--- config.mk ---
export PLATFORM = ihp-sg13g2
export DESIGN_NAME = cocochip_adc_frontend
export DESIGN_NICKNAME = d
export VERILOG_FILES = /design/src/rtl/cocochip_adc_frontend.sv
export SDC_FILE = /design/constraint.sdc
export NUM_CORES = 1
export LEC_CHECK = 0
export ABC_AREA = 1
export ABC_CLOCK_PERIOD_IN_PS = 1600
export BUFFER_PORTS_ARGS = -buffer_cell sg13g2_buf_4
export CAP_MARGIN = 0
export CORE_MARGIN = 18
export CORE_UTILIZATION = 45
export DETAILED_ROUTE_END_ITERATION = 12
export PLACE_DENSITY = 0.73
export RECOVER_POWER = 25
export SLEW_MARGIN = 20
export SYNTH_ARGS = -nofsm -noshare
export SYNTH_HDL_FRONTEND = slang
export SYNTH_SLANG_ARGS = --single-unit
--- constraint.sdc ---
create_clock -name clk -period 1.6 [get_ports clk]
set_clock_uncertainty 0.2 [all_clocks]
set_input_delay 0.08 -clock clk [delete_from_list [all_inputs] [get_ports clk]]
set_output_delay 0.08 -clock clk [all_outputs]
set_load 0.02 [all_outputs]
--- src/rtl/cocochip_adc_frontend.sv ---
// Serial ADC front end: runs framed conversions on one latched channel and
// reports the peak of the top 8 result bits once per window.
module cocochip_adc_frontend #(
    parameter int unsigned CLK_DIV = 2,
    parameter int unsigned SAMPLES = 64,
    parameter int unsigned GUARD   = 8
) (
    input  logic       clk,
    input  logic       reset_n,
    input  logic       enable,
    input  logic [1:0] adc_channel_sel,
    output logic       adc_cs_n,
    output logic       adc_sclk,
    output logic       adc_din,
    input  logic       adc_dout,
    output logic [7:0] adc_data,
    output logic       adc_data_valid
);

    typedef enum logic [2:0] {
        ST_IDLE,
        ST_GUARD,
        ST_DUMMY,
        ST_ACQ,
        ST_REPORT
    } state_t;

    state_t      state, state_nxt;
    logic [7:0]  div_cnt;
    logic [5:0]  half_cnt;
    logic [5:0]  half_nxt;
    logic [15:0] gcnt;
    logic [7:0]  smp_cnt;
    logic [1:0]  ch;
    logic [11:0] shreg;
    logic [7:0]  peak;
    logic [7:0]  peak_nxt;
    logic        in_frame;
    logic        half_end;
    logic        frame_end;
    logic        guard_done;
    logic        start_frame;

    // Frame timing decode: a frame is 34 half-periods of CLK_DIV cycles each.
    always_comb begin
        in_frame    = (state == ST_DUMMY) || (state == ST_ACQ);
        half_end    = in_frame && (div_cnt == 8'(CLK_DIV - 1));
        frame_end   = half_end && (half_cnt == 6'd33);
        half_nxt    = half_cnt + 6'd1;
        guard_done  = (gcnt == 16'(GUARD - 1));
        peak_nxt    = (shreg[11:4] > peak) ? shreg[11:4] : peak;
        start_frame = ((state_nxt == ST_DUMMY) || (state_nxt == ST_ACQ)) &&
                      (!in_frame || frame_end);
    end

    // State register.
    always_ff @(posedge clk or negedge reset_n) begin
        if (!reset_n) state <= ST_IDLE;
        else          state <= state_nxt;
    end

    // Next-state logic; a running frame always completes before leaving.
    always_comb begin
        state_nxt = state;
        case (state)
            ST_IDLE:   if (enable) state_nxt = ST_GUARD;
            ST_GUARD: begin
                if (!enable)                                  state_nxt = ST_IDLE;
                else if (guard_done && adc_channel_sel != 2'b11) state_nxt = ST_DUMMY;
            end
            ST_DUMMY: begin
                if (frame_end) state_nxt = enable ? ST_ACQ : ST_IDLE;
            end
            ST_ACQ: begin
                if (frame_end) begin
                    if (!enable)                          state_nxt = ST_IDLE;
                    else if (smp_cnt == 8'(SAMPLES - 1))  state_nxt = ST_REPORT;
                end
            end
            ST_REPORT: state_nxt = enable ? ST_GUARD : ST_IDLE;
            default:   state_nxt = ST_IDLE;
        endcase
    end

    // Guard counter, channel latch, sample counter and peak tracking.
    always_ff @(posedge clk or negedge reset_n) begin
        if (!reset_n) begin
            gcnt           <= '0;
            ch             <= '0;
            smp_cnt        <= '0;
            peak           <= '0;
            adc_data       <= '0;
            adc_data_valid <= 1'b0;
        end else begin
            gcnt <= (state == ST_GUARD && !guard_done) ? gcnt + 16'd1 : '0;
            if (state == ST_GUARD && state_nxt == ST_DUMMY) begin
                ch   <= adc_channel_sel;
                peak <= '0;
            end
            if (state != ST_ACQ)  smp_cnt <= '0;
            else if (frame_end)   smp_cnt <= smp_cnt + 8'd1;
            if (state == ST_ACQ && frame_end) peak <= peak_nxt;
            if (state == ST_ACQ && state_nxt == ST_REPORT) adc_data <= peak_nxt;
            adc_data_valid <= (state_nxt == ST_REPORT);
        end
    end

    // Serial pins are registered off the next half-period index so they
    // change exactly on the half-period boundary without decode glitches.
    always_ff @(posedge clk or negedge reset_n) begin
        if (!reset_n) begin
            div_cnt  <= '0;
            half_cnt <= '0;
            shreg    <= '0;
            adc_cs_n <= 1'b1;
            adc_sclk <= 1'b1;
            adc_din  <= 1'b0;
        end else if (start_frame) begin
            div_cnt  <= '0;
            half_cnt <= '0;
            adc_cs_n <= 1'b0;
            adc_sclk <= 1'b1;
            adc_din  <= 1'b0;
        end else if (half_end && !frame_end) begin
            div_cnt  <= '0;
            half_cnt <= half_nxt;
            adc_cs_n <= (half_nxt >= 6'd32);
            adc_sclk <= !(half_nxt[0] && half_nxt < 6'd32);
            if (half_nxt[0] && half_nxt < 6'd32) begin
                case (half_nxt[5:1])
                    5'd4:    adc_din <= ch[1];
                    5'd5:    adc_din <= ch[0];
                    default: adc_din <= 1'b0;
                endcase
            end
            if (!half_nxt[0] && half_nxt <= 6'd32) shreg <= {shreg[10:0], adc_dout};
        end else if (in_frame && !frame_end) begin
            div_cnt <= div_cnt + 8'd1;
        end else begin
            div_cnt  <= '0;
            half_cnt <= '0;
            adc_cs_n <= 1'b1;
            adc_sclk <= 1'b1;
            adc_din  <= 1'b0;
        end
    end

endmodule

==> results.md, run 1 <==
* Synth Flop Type: dfrbpq_1
* Ys Warns at 1
* Yosys reg bits at 74
* Grt total ovfl at 0
* Synth top area share at 55.8%
* Chip Width at 156 µm
* Vias in the first global route at 3023
* DRT Wirelength at 10000 µm
* TritonCTS Buffers at 17
* Core ar. at 0.0140 mm²
* Die Y at 156 µm
* Routed WL per cell at 19.1 µm
* Static Leak at 0.432 µW
* Status: finished, violations left
* Max-fanout violation count at 1
* Crit path launch type: register
* Top cells by count, synth: nand2_1 (91), dfrbpq_1 (74), inv_1 (58), nor2_1 (42), nand3_1 (32)
* Synth top area cells: dfrbpq_1 (56%), nand2_1 (10%), inv_1 (4.9%)
* Crit end category: register
* Reg area at 0.00363 mm²
* P&R area growth vs syn at 18.8%
* Vias/cell at 5.65
* First-pass GRT wire length at 17200 µm
* Sequential area share after synthesis at 55.8%
* Failing checks: fanout limit, setup timing
* Avg Cell Area, Syn at 15.5 µm²
* Maximum clock frequency at 616 MHz
* Clock root buffer: buf_4
* Synthesized net count at 425
* Die ar. at 0.0244 mm²
* Antenna violations before repair at 0
* Period minus WS final at 1.62 ns
* # rows at 31
* # setup viols final at 2
* Reg clk slew, reported paths at 0.03 ns
* Placed cells at 487
* Arrival time at the worst endpoint at 1.63 ns
* Post-Syn Instances at 419
* Detailed Place HPWL at 7550 µm
* Nets@finish at 525
* Top cell type by total area after synthesis: dfrbpq_1
* Relative slew slack at 89.7%
* Multi-input gate area at 0.00255 mm²
* Via count at 2953
* # fillers at 785
* Max_cap viols at 0
* Cell variety after synth at 26
* Post-synthesis cell area at 0.00650 mm²
* Hold Fails Final Rpt at 0
* Largest net degree at the start of global routing at 17
* CTS tree: done
* Worst setup margin at -0.0243 ns
* CP Data Required Time at 1.61 ns
* Worst Path Max Fanout at 4
* Slew Viols, Final at 0
* DR pass1 iterations at 4
* Power density over the cells at 613 mW/mm²
* Setup Crit Path Kind: reg2reg
* Worst-margin pin slew at 0.258 ns
* Tap cells at 0
* Most frequent cell after synthesis: nand2_1
* DRT iter0 DRCs at 181
* Max Root-Sink Buffers at 2
* Port buffer count at 17
* Final Power at 4730 µW
* Routed Antenna Nets at 0
* Starting density of the core at 46.4%
* VDD IR max at 9000 µV
* CTS H-tree depth at 4
* I/O pins at 18
* GRT Resource Usage Total at 6.06%
* DP Worst Slack at 0.0210 ns
* RSZ-0062 raised after global routing: true
* Hold slack at 0.0815 ns
* GPL Wtd Cong at 0.451
* Share of layout cells above drive strength 1 at 14.0%
* Remaining DRCs at 0
* Skew-Pair Late Insertion Delay at 0.33 ns
* CTS Sinks at 74
* N_diodes at 0
* Non-filler instance count after layout at 523
* Crit share post-route at 102%
* Worst hold path class: reg2reg
-- routing by layer --
metal   GRT usage [%]  up-vias  routed length [µm]
Metal1              -     1626                   -
Metal5              0        -                   0
Metal4              0        0                 289
Metal2           15.7     1279                5570
Metal3           9.27       48                4140
-- critical path, cell delays in order, from the launching register on --
cell      delay [ns]
dfrbpq_2        0.19
nand2_2         0.05
buf_2           0.08
nor3_2          0.10
nand4_1         0.17
nor3_2          0.13
nand4_1         0.17
nor3_2          0.19
buf_1           0.11
o21ai_1         0.06
nor2b_1         0.06
-- timing repair --
action | in CTS | in global routing
hold endpoints to repair | 31 | 0
setup buffers | 0 | 8
setup endpoints to repair | 0 | 42
gates resized for setup | 0 | 25
hold buffers | 5 | 0
-- metrics by stage --
step	area (µm²)	utilization, %	TNS (ns)
after floorplan	6500	-	0
after global placement	7110	50.8	0
after detailed placement	7110	50.8	0
after CTS	7620	54.4	0
after global routing	7720	55.1	-1.30
final	7720	55.1	-0.0408
-- area by class of cell --
type / count / area share (%)
Sequential cell: 74 / 47.1
Clock inverter: 6 / 0.423
Timing Repair Buffer: 84 / 10.1
Inverter: 60 / 4.32
Multi-Input combinational cell: 282 / 33.1
Clock buffer: 17 / 5.07
-- flip-flops by register name (all words and copies together), names as in the netlist --
signal / flops
gcnt: 16
peak: 8
adc_data_valid: 1
smp_cnt: 8
adc_sclk: 1
div_cnt: 8
adc_cs_n: 1
half_cnt: 6
adc_data: 8
shreg: 12
adc_din: 1
ch: 2
state: 2
-- final timing paths --
path,startpoint,to,slack [ns],cells after the start
worst max-delay path,gcnt[0],gcnt[14],-0.02,10
worst max register to register,gcnt[0],gcnt[14],-0.02,10
worst min-delay path,smp_cnt[6],smp_cnt[6],0.08,2
min in group asynchronous,reset_n,div_cnt[2],0.36,3
max in group asynchronous,reset_n,adc_data[2],0.50,4
worst min register to register,smp_cnt[6],smp_cnt[6],0.08,2
-- logic make-up (layout without fill, tap and decap cells) --
logic type,after synthesis,count (layout),synth area share (%)
XOR/XNOR,5,5,1.12
AO/OA/AOI/OAI,43,43,6.09
flip-flops,74,74,55.8
buffers and inverters,63,167,5.64
multiplexers,7,7,1.95
AND/OR/NAND/NOR,227,227,29.4
-- report_power, final --
group,switching (µW),internal (µW)
clock,484,763
sequential,74.9,2740
combinational,403,269
total,962,3770
-- cell usage in the layout (no fill, tap or decap), types with 13 or more instances in the layout --
cell type / count
o21ai_1: 30
nand3_1: 32
buf_1: 56
nor3_1: 20
buf_8: 17
dfrbpq_1: 69
nor2_1: 39
buf_4: 13
inv_1: 62
nand2_1: 88
Power figures use the tool's default switching activity.
==> run 2, diff against run 1 <==
- CELL_PAD_IN_SITES_DETAIL_PLACEMENT: unset -> 0
- CELL_PAD_IN_SITES_GLOBAL_PLACEMENT: unset -> 1
- CORE_UTILIZATION: 45 -> 43
- CTS_CLUSTER_SIZE: unset -> 4
- PLACE_DENSITY: 0.73 -> 0.84
==> results.md, run 2 (same netlist as run 1, synthesis figures left out) <==
* Status: finished, violations left
* Failing checks: fanout limit
* Final Power at 4840 µW (+2.2%)
* Vias/cell at 5.83 (+3.3%)
* Routed WL per cell at 20.5 µm (+7.2%)
* Routed Antenna Nets at 0 (unchanged)
* First-pass GRT wire length at 18000 µm (+4.6%)
* Reg-to-reg startpoint: gcnt[0]
* Relative slew slack at 90.5% (+0.80 points)
* DRT Metal2 WL at 6140 µm (+10%)
* Worst hold path class: reg2reg
* Die ar. at 0.0253 mm² (+3.6%)
* N_diodes at 0 (unchanged)
* Critical Path Source: gcnt[0]
* Grt total ovfl at 0 (unchanged)
* Crit end category: register
* Static Leak at 0.474 µW (+9.7%)
* CTS tree: done
* I/O pins at 18 (unchanged)
* Share of layout cells above drive strength 1 at 15.9% (+2.0 points)
* Slew Viols, Final at 0 (unchanged)
* Maximum clock frequency at 649 MHz (+5.4%)
* Reg clk slew, reported paths at 0.03 ns (about the same)
* Via count at 3109 (+5.3%)
* GRT Resource Usage Total at 6.09% (+0.024 points)
* Setup Crit Path Kind: reg2reg
* Die Y at 159 µm (+1.8%)
* Nets@finish at 535 (+1.9%)
* Remaining DRCs at 0 (unchanged)
* Largest net degree at the start of global routing at 17 (unchanged)
* Wire length on Metal4 at 261 µm (-9.7%)
* Tap cells at 0 (unchanged)
* CP Data Required Time at 1.61 ns (about the same)
* Power density over the cells at 615 mW/mm² (+0.39%)
* Starting density of the core at 43.9% (-2.5 points)
* Crit path launch type: register
* # rows at 32 (+3.2%)
* Commonest non-fill, non-tap cell in the layout: nand2_1
* DRT iter0 DRCs at 147 (-19%)
* Max-fanout violation count at 1 (unchanged)
* Biggest register: gcnt
* Clock root buffer: buf_4
* DR pass1 iterations at 4 (unchanged)
* Port buffer count at 17 (unchanged)
* Max Root-Sink Buffers at 2 (unchanged)
* Final Instance Area at 0.00787 mm² (+1.9%)
* Arrival time at the worst endpoint at 1.55 ns (-0.08 ns)
* Max FFs per register at 16 (unchanged)
* Hold Fails Final Rpt at 0 (unchanged)
* Detailed Place HPWL at 8110 µm (+7.5%)
* GPL Wtd Cong at 0.458 (+1.6%)
* Hold_sp: smp_cnt[6]
* # setup viols final at 0 (-2)
* Worst Path Max Fanout at 4 (unchanged)
* CTS H-tree depth at 4 (unchanged)
* Worst-margin pin slew at 0.238 ns (-0.0200 ns)
* VDD IR max at 8420 µV (-6.5%)
* Period minus WS final at 1.54 ns (-0.0827 ns)
* Core ar. at 0.0148 mm² (+5.7%)
* DRT Wirelength at 10900 µm (+9.2%)
* P&R area growth vs syn at 21.0%
* Highest-count cells in the layout ignoring fill and taps: nand2_1 (86), dfrbpq_1 (68), buf_1 (67)
* Chip Width at 159 µm (+1.8%)
* Crit share post-route at 96.3% (-5.2 points)
* Largest regs: gcnt x16, shreg x12
* CTS Sinks at 74 (unchanged)
* Placed Area at 0.00709 mm² (-0.33%)
* Antenna violations before repair at 0 (unchanged)
* RSZ-0062 raised after global routing: true
* Max_cap viols at 0 (unchanged)
* Vias in the first global route at 3072 (+1.6%)
* TritonCTS Buffers at 17 (unchanged)
* Routed wl Metal3 at 4530 µm (+9.4%)
* Skew-Pair Late Insertion Delay at 0.33 ns (about the same)
-- run 2: timing repair --
action,CTS,global route
setup buffers,4,21
resized for setup,0,39
hold endpoints to repair,33,0
pin swaps,4,18
endpoints found under the setup margin,4,41
hold buffers,5,0
-- run 2: worst paths after layout --
path / end / slack (ns) / cells past startpoint
worst max-delay path: gcnt[15] / 0.06 / 9
worst min-delay path: smp_cnt[6] / 0.09 / 2
worst max register to register: gcnt[15] / 0.06 / 9
worst min register to register: smp_cnt[6] / 0.09 / 2
max in group asynchronous: shreg[4] / 0.49 / 4
min in group asynchronous: gcnt[5] / 0.16 / 2
-- run 2: metal layers --
| layer | global-route usage, % | part of all wire (%) |
|---|---|---|
| Metal2 | 16.0 | 56 |
| Metal3 | 9.16 | 41 |
| Metal4 | 0 | 2.4 |
| Metal5 | 0 | 0 |
-- run 2: layout make-up --
class	instances	area [µm²]
clock buffer	17	392
clock inverter	6	32.7
fill	842	6940
inverter	60	341
multi-input combinational	282	2590
sequential	74	3640
timing repair buffer	94	878
-- run 2: critical path: stages (launching register included) --
cell and delay, ns:
dfrbpq_2 0.20, nand2_2 0.07, nor3_2 0.10, nand4_1 0.17, nor3_2 0.14, nand4_1 0.15, nor3_2 0.18, nand2_2 0.10
nand2b_2 0.03, nor2b_2 0.09
-- run 2: through the flow --
step | cells | hold slack [ns] | util (%) | setup slack (ns) | setup TNS, ns
after detailed placement | 481 | 0.0767 | 47.9 | 0.00939 | 0
final | 533 | 0.0875 | 53.1 | 0.0584 | 0
after global routing | 533 | 0.103 | 53.1 | -0.0574 | -0.288
after global placement | 481 | 0.0687 | 47.9 | 0.0367 | 0
after floorplan | 419 | -0.0230 | - | 0.124 | 0
after CTS | 513 | 0.0879 | 51.5 | 0.00157 | 0
-- run 2: report_power, final --
part	internal, µW	switching [µW]
clock network	764	501
logic	308	457
registers	2740	71.8
total	3810	1030
==> run 3, diff against run 2 <==
- CORE_MARGIN: 18 -> 17
- REMOVE_ABC_BUFFERS: unset -> 1
==> results.md, run 3 (same netlist as run 1, synthesis figures left out) <==
* VDD IR max at 7820 µV (-7.1%)
* Chip Width at 157 µm (-1.3%)
* CTS H-tree depth at 4 (unchanged)
* Via count at 2976 (-4.3%)
* I/O pins at 18 (unchanged)
* Die Y at 157 µm (-1.3%)
* N_diodes at 0 (unchanged)
* Commonest non-fill, non-tap cell in the layout: nand2_1
* Tap cells at 0 (unchanged)
* # setup viols final at 0 (unchanged)
* Reg area at 0.00364 mm² (unchanged)
* Relative slew slack at 89.8% (-0.74 points)
* Failing checks: fanout limit
* GR Util Metal3 at 9.89% (+0.72 points)
* Multi-input gate area at 0.00255 mm² (-1.5%)
* Biggest register: gcnt
* Grt total ovfl at 0 (unchanged)
* Detailed Place HPWL at 7670 µm (-5.4%)
* Remaining DRCs at 0 (unchanged)
* Clock root buffer: buf_4
* Slew Viols, Final at 0 (unchanged)
* # fillers at 836 (-0.71%)
* Hold slack at 0.0895 ns (+0.00204 ns)
* Crit share post-route at 96.5% (+0.10 points)
* TritonCTS Buffers at 17 (unchanged)
* DRT Wirelength at 10400 µm (-4.6%)
* Final Instance Area at 0.00782 mm² (-0.55%)
* Worst-margin pin slew at 0.256 ns (+0.0185 ns)
* Hold Fails Final Rpt at 0 (unchanged)
* Crit end category: register
* Metal2 GRT Util at 15.2% (-0.80 points)
* GRT Resource Usage Total at 6.14% (+0.057 points)
* Core ar. at 0.0148 mm² (unchanged)
* Die ar. at 0.0246 mm² (-2.5%)
* Skew-Pair Late Insertion Delay at 0.34 ns (about the same)
* Share of layout cells above drive strength 1 at 14.4% (-1.5 points)
* Max_cap viols at 0 (unchanged)
* Power density over the cells at 612 mW/mm² (-0.54%)
* Worst Path Max Fanout at 4 (unchanged)
* Highest-count cells in the layout ignoring fill and taps: nand2_1 (86), dfrbpq_1 (68), inv_1 (61)
* CTS Sinks at 74 (unchanged)
* Antenna violations before repair at 0 (unchanged)
* DRT iter0 DRCs at 156 (+6.1%)
* Max FFs per register at 16 (unchanged)
* # rows at 32 (unchanged)
* Static Leak at 0.479 µW (+1.0%)
* Setup Crit Path Kind: reg2reg
* CP Data Required Time at 1.62 ns (about the same)
* Max Root-Sink Buffers at 2 (unchanged)
* DP Worst Slack at -0.0697 ns (-0.0791 ns)
* Maximum clock frequency at 648 MHz (-0.11%)
* Placed Area at 0.00704 mm² (-0.67%)
* Starting density of the core at 43.9% (unchanged)
* GRT Max-Usage Layer: Metal2
* Worst hold path class: reg2reg
* Arrival time at the worst endpoint at 1.56 ns (about the same)
* Vias/cell at 5.66 (-3.0%)
* Critical Path, Cell by Cell: nand2_2 -> nor3_2 -> nand4_1 -> nor3_2 -> nand4_1 -> nor3_2 -> nand2_2 -> nand2b_2 -> nor2b_2
* Worst setup margin at 0.0568 ns (-0.00164 ns)
* Port buffer count at 17 (unchanged)
* CP max stage delay at 0.20 ns (about the same)
* Largest regs: gcnt x16, shreg x12
* Nets@finish at 528 (-1.3%)
* Routed Antenna Nets at 0 (unchanged)
* Crit path launch type: register
* Vias in the first global route at 3038 (-1.1%)
* P&R area growth vs syn at 20.4%
* CP most frequent cell: nor3_2
* Status: finished, violations left
* Reg clk slew, reported paths at 0.03 ns (about the same)
* GPL Wtd Cong at 0.451 (-1.6%)
* Routed WL per cell at 19.8 µm (-3.3%)
* First-pass GRT wire length at 17300 µm (-3.8%)
* DR pass1 iterations at 4 (unchanged)
* Global Route Metal4 Usage at 0.0371% (+0.037 points)
* Largest net degree at the start of global routing at 17 (unchanged)
* Max-fanout violation count at 1 (unchanged)
* Crit path max-delay cell type: dfrbpq_2
* RSZ-0062 raised after global routing: true
* CTS tree: done
* Period minus WS final at 1.54 ns (+0.00164 ns)
-- run 3: changes by cell type in the layout (fill, tap and decap cells not counted), moves of 4 or more --
cell    delta
buf_2      -4
inv_2      -4
nor2_2     -4
buf_1      -8
nor2_1     +4
-- run 3: per-stage QoR --
stage	utilization (%)	TNS (ns)	instances	total power [µW]
4_1_cts	51.1	0	503	4780
3_3_place_gp	47.5	-0.00903	473	3480
6_report	52.8	0	526	4790
2_1_floorplan	-	-0.185	416	3230
3_5_place_dp	47.5	-0.429	473	3500
5_1_grt	52.8	-0.167	526	4990
-- run 3: layout make-up --
class                   instances  area share (%)
inverters                      60            4.34
clock buffers                  17            5.01
flip-flops and latches         74            46.5
multi-input cells             282            32.6
repair buffers                 87            11.2
clock inverters                 6           0.417
-- run 3: final timing paths --
check | startpoint | depth (start not counted) | slack (ns) | endpoint
max | gcnt[0] | 9 | 0.06 | gcnt[15]
min | shreg[6] | 2 | 0.09 | shreg[6]
max reg2reg | gcnt[0] | 9 | 0.06 | gcnt[15]
min reg2reg | shreg[6] | 2 | 0.09 | shreg[6]
max in group asynchronous | reset_n | 4 | 0.42 | gcnt[15]
min in group asynchronous | reset_n | 2 | 0.22 | state[0]
-- run 3: metal layers --
| metal | vias to the layer above | wire [µm] |
|---|---|---|
| Metal1 | 1632 | - |
| Metal5 | - | 0 |
| Metal4 | 0 | 295 |
| Metal2 | 1295 | 5480 |
| Metal3 | 49 | 4650 |
-- run 3: power breakdown --
part	switching (µW)	internal, µW
registers	69.7	2740
clock network	493	765
logic	423	298
total	985	3800
-- run 3: what timing repair did --
item	4_1_cts	5_1_grt
endpoints found under the setup margin	9	32
pin swaps	2	10
gates resized for setup	1	25
endpoints found under the hold margin	44	0
hold buffers	5	0
setup buffers	2	23
-- run 3: critical path: cells and delay by family, from the launching register on --
family / cells / cell delay (ns)
AND/OR/NAND/NOR: 9 / 1.04
flip-flops: 1 / 0.20
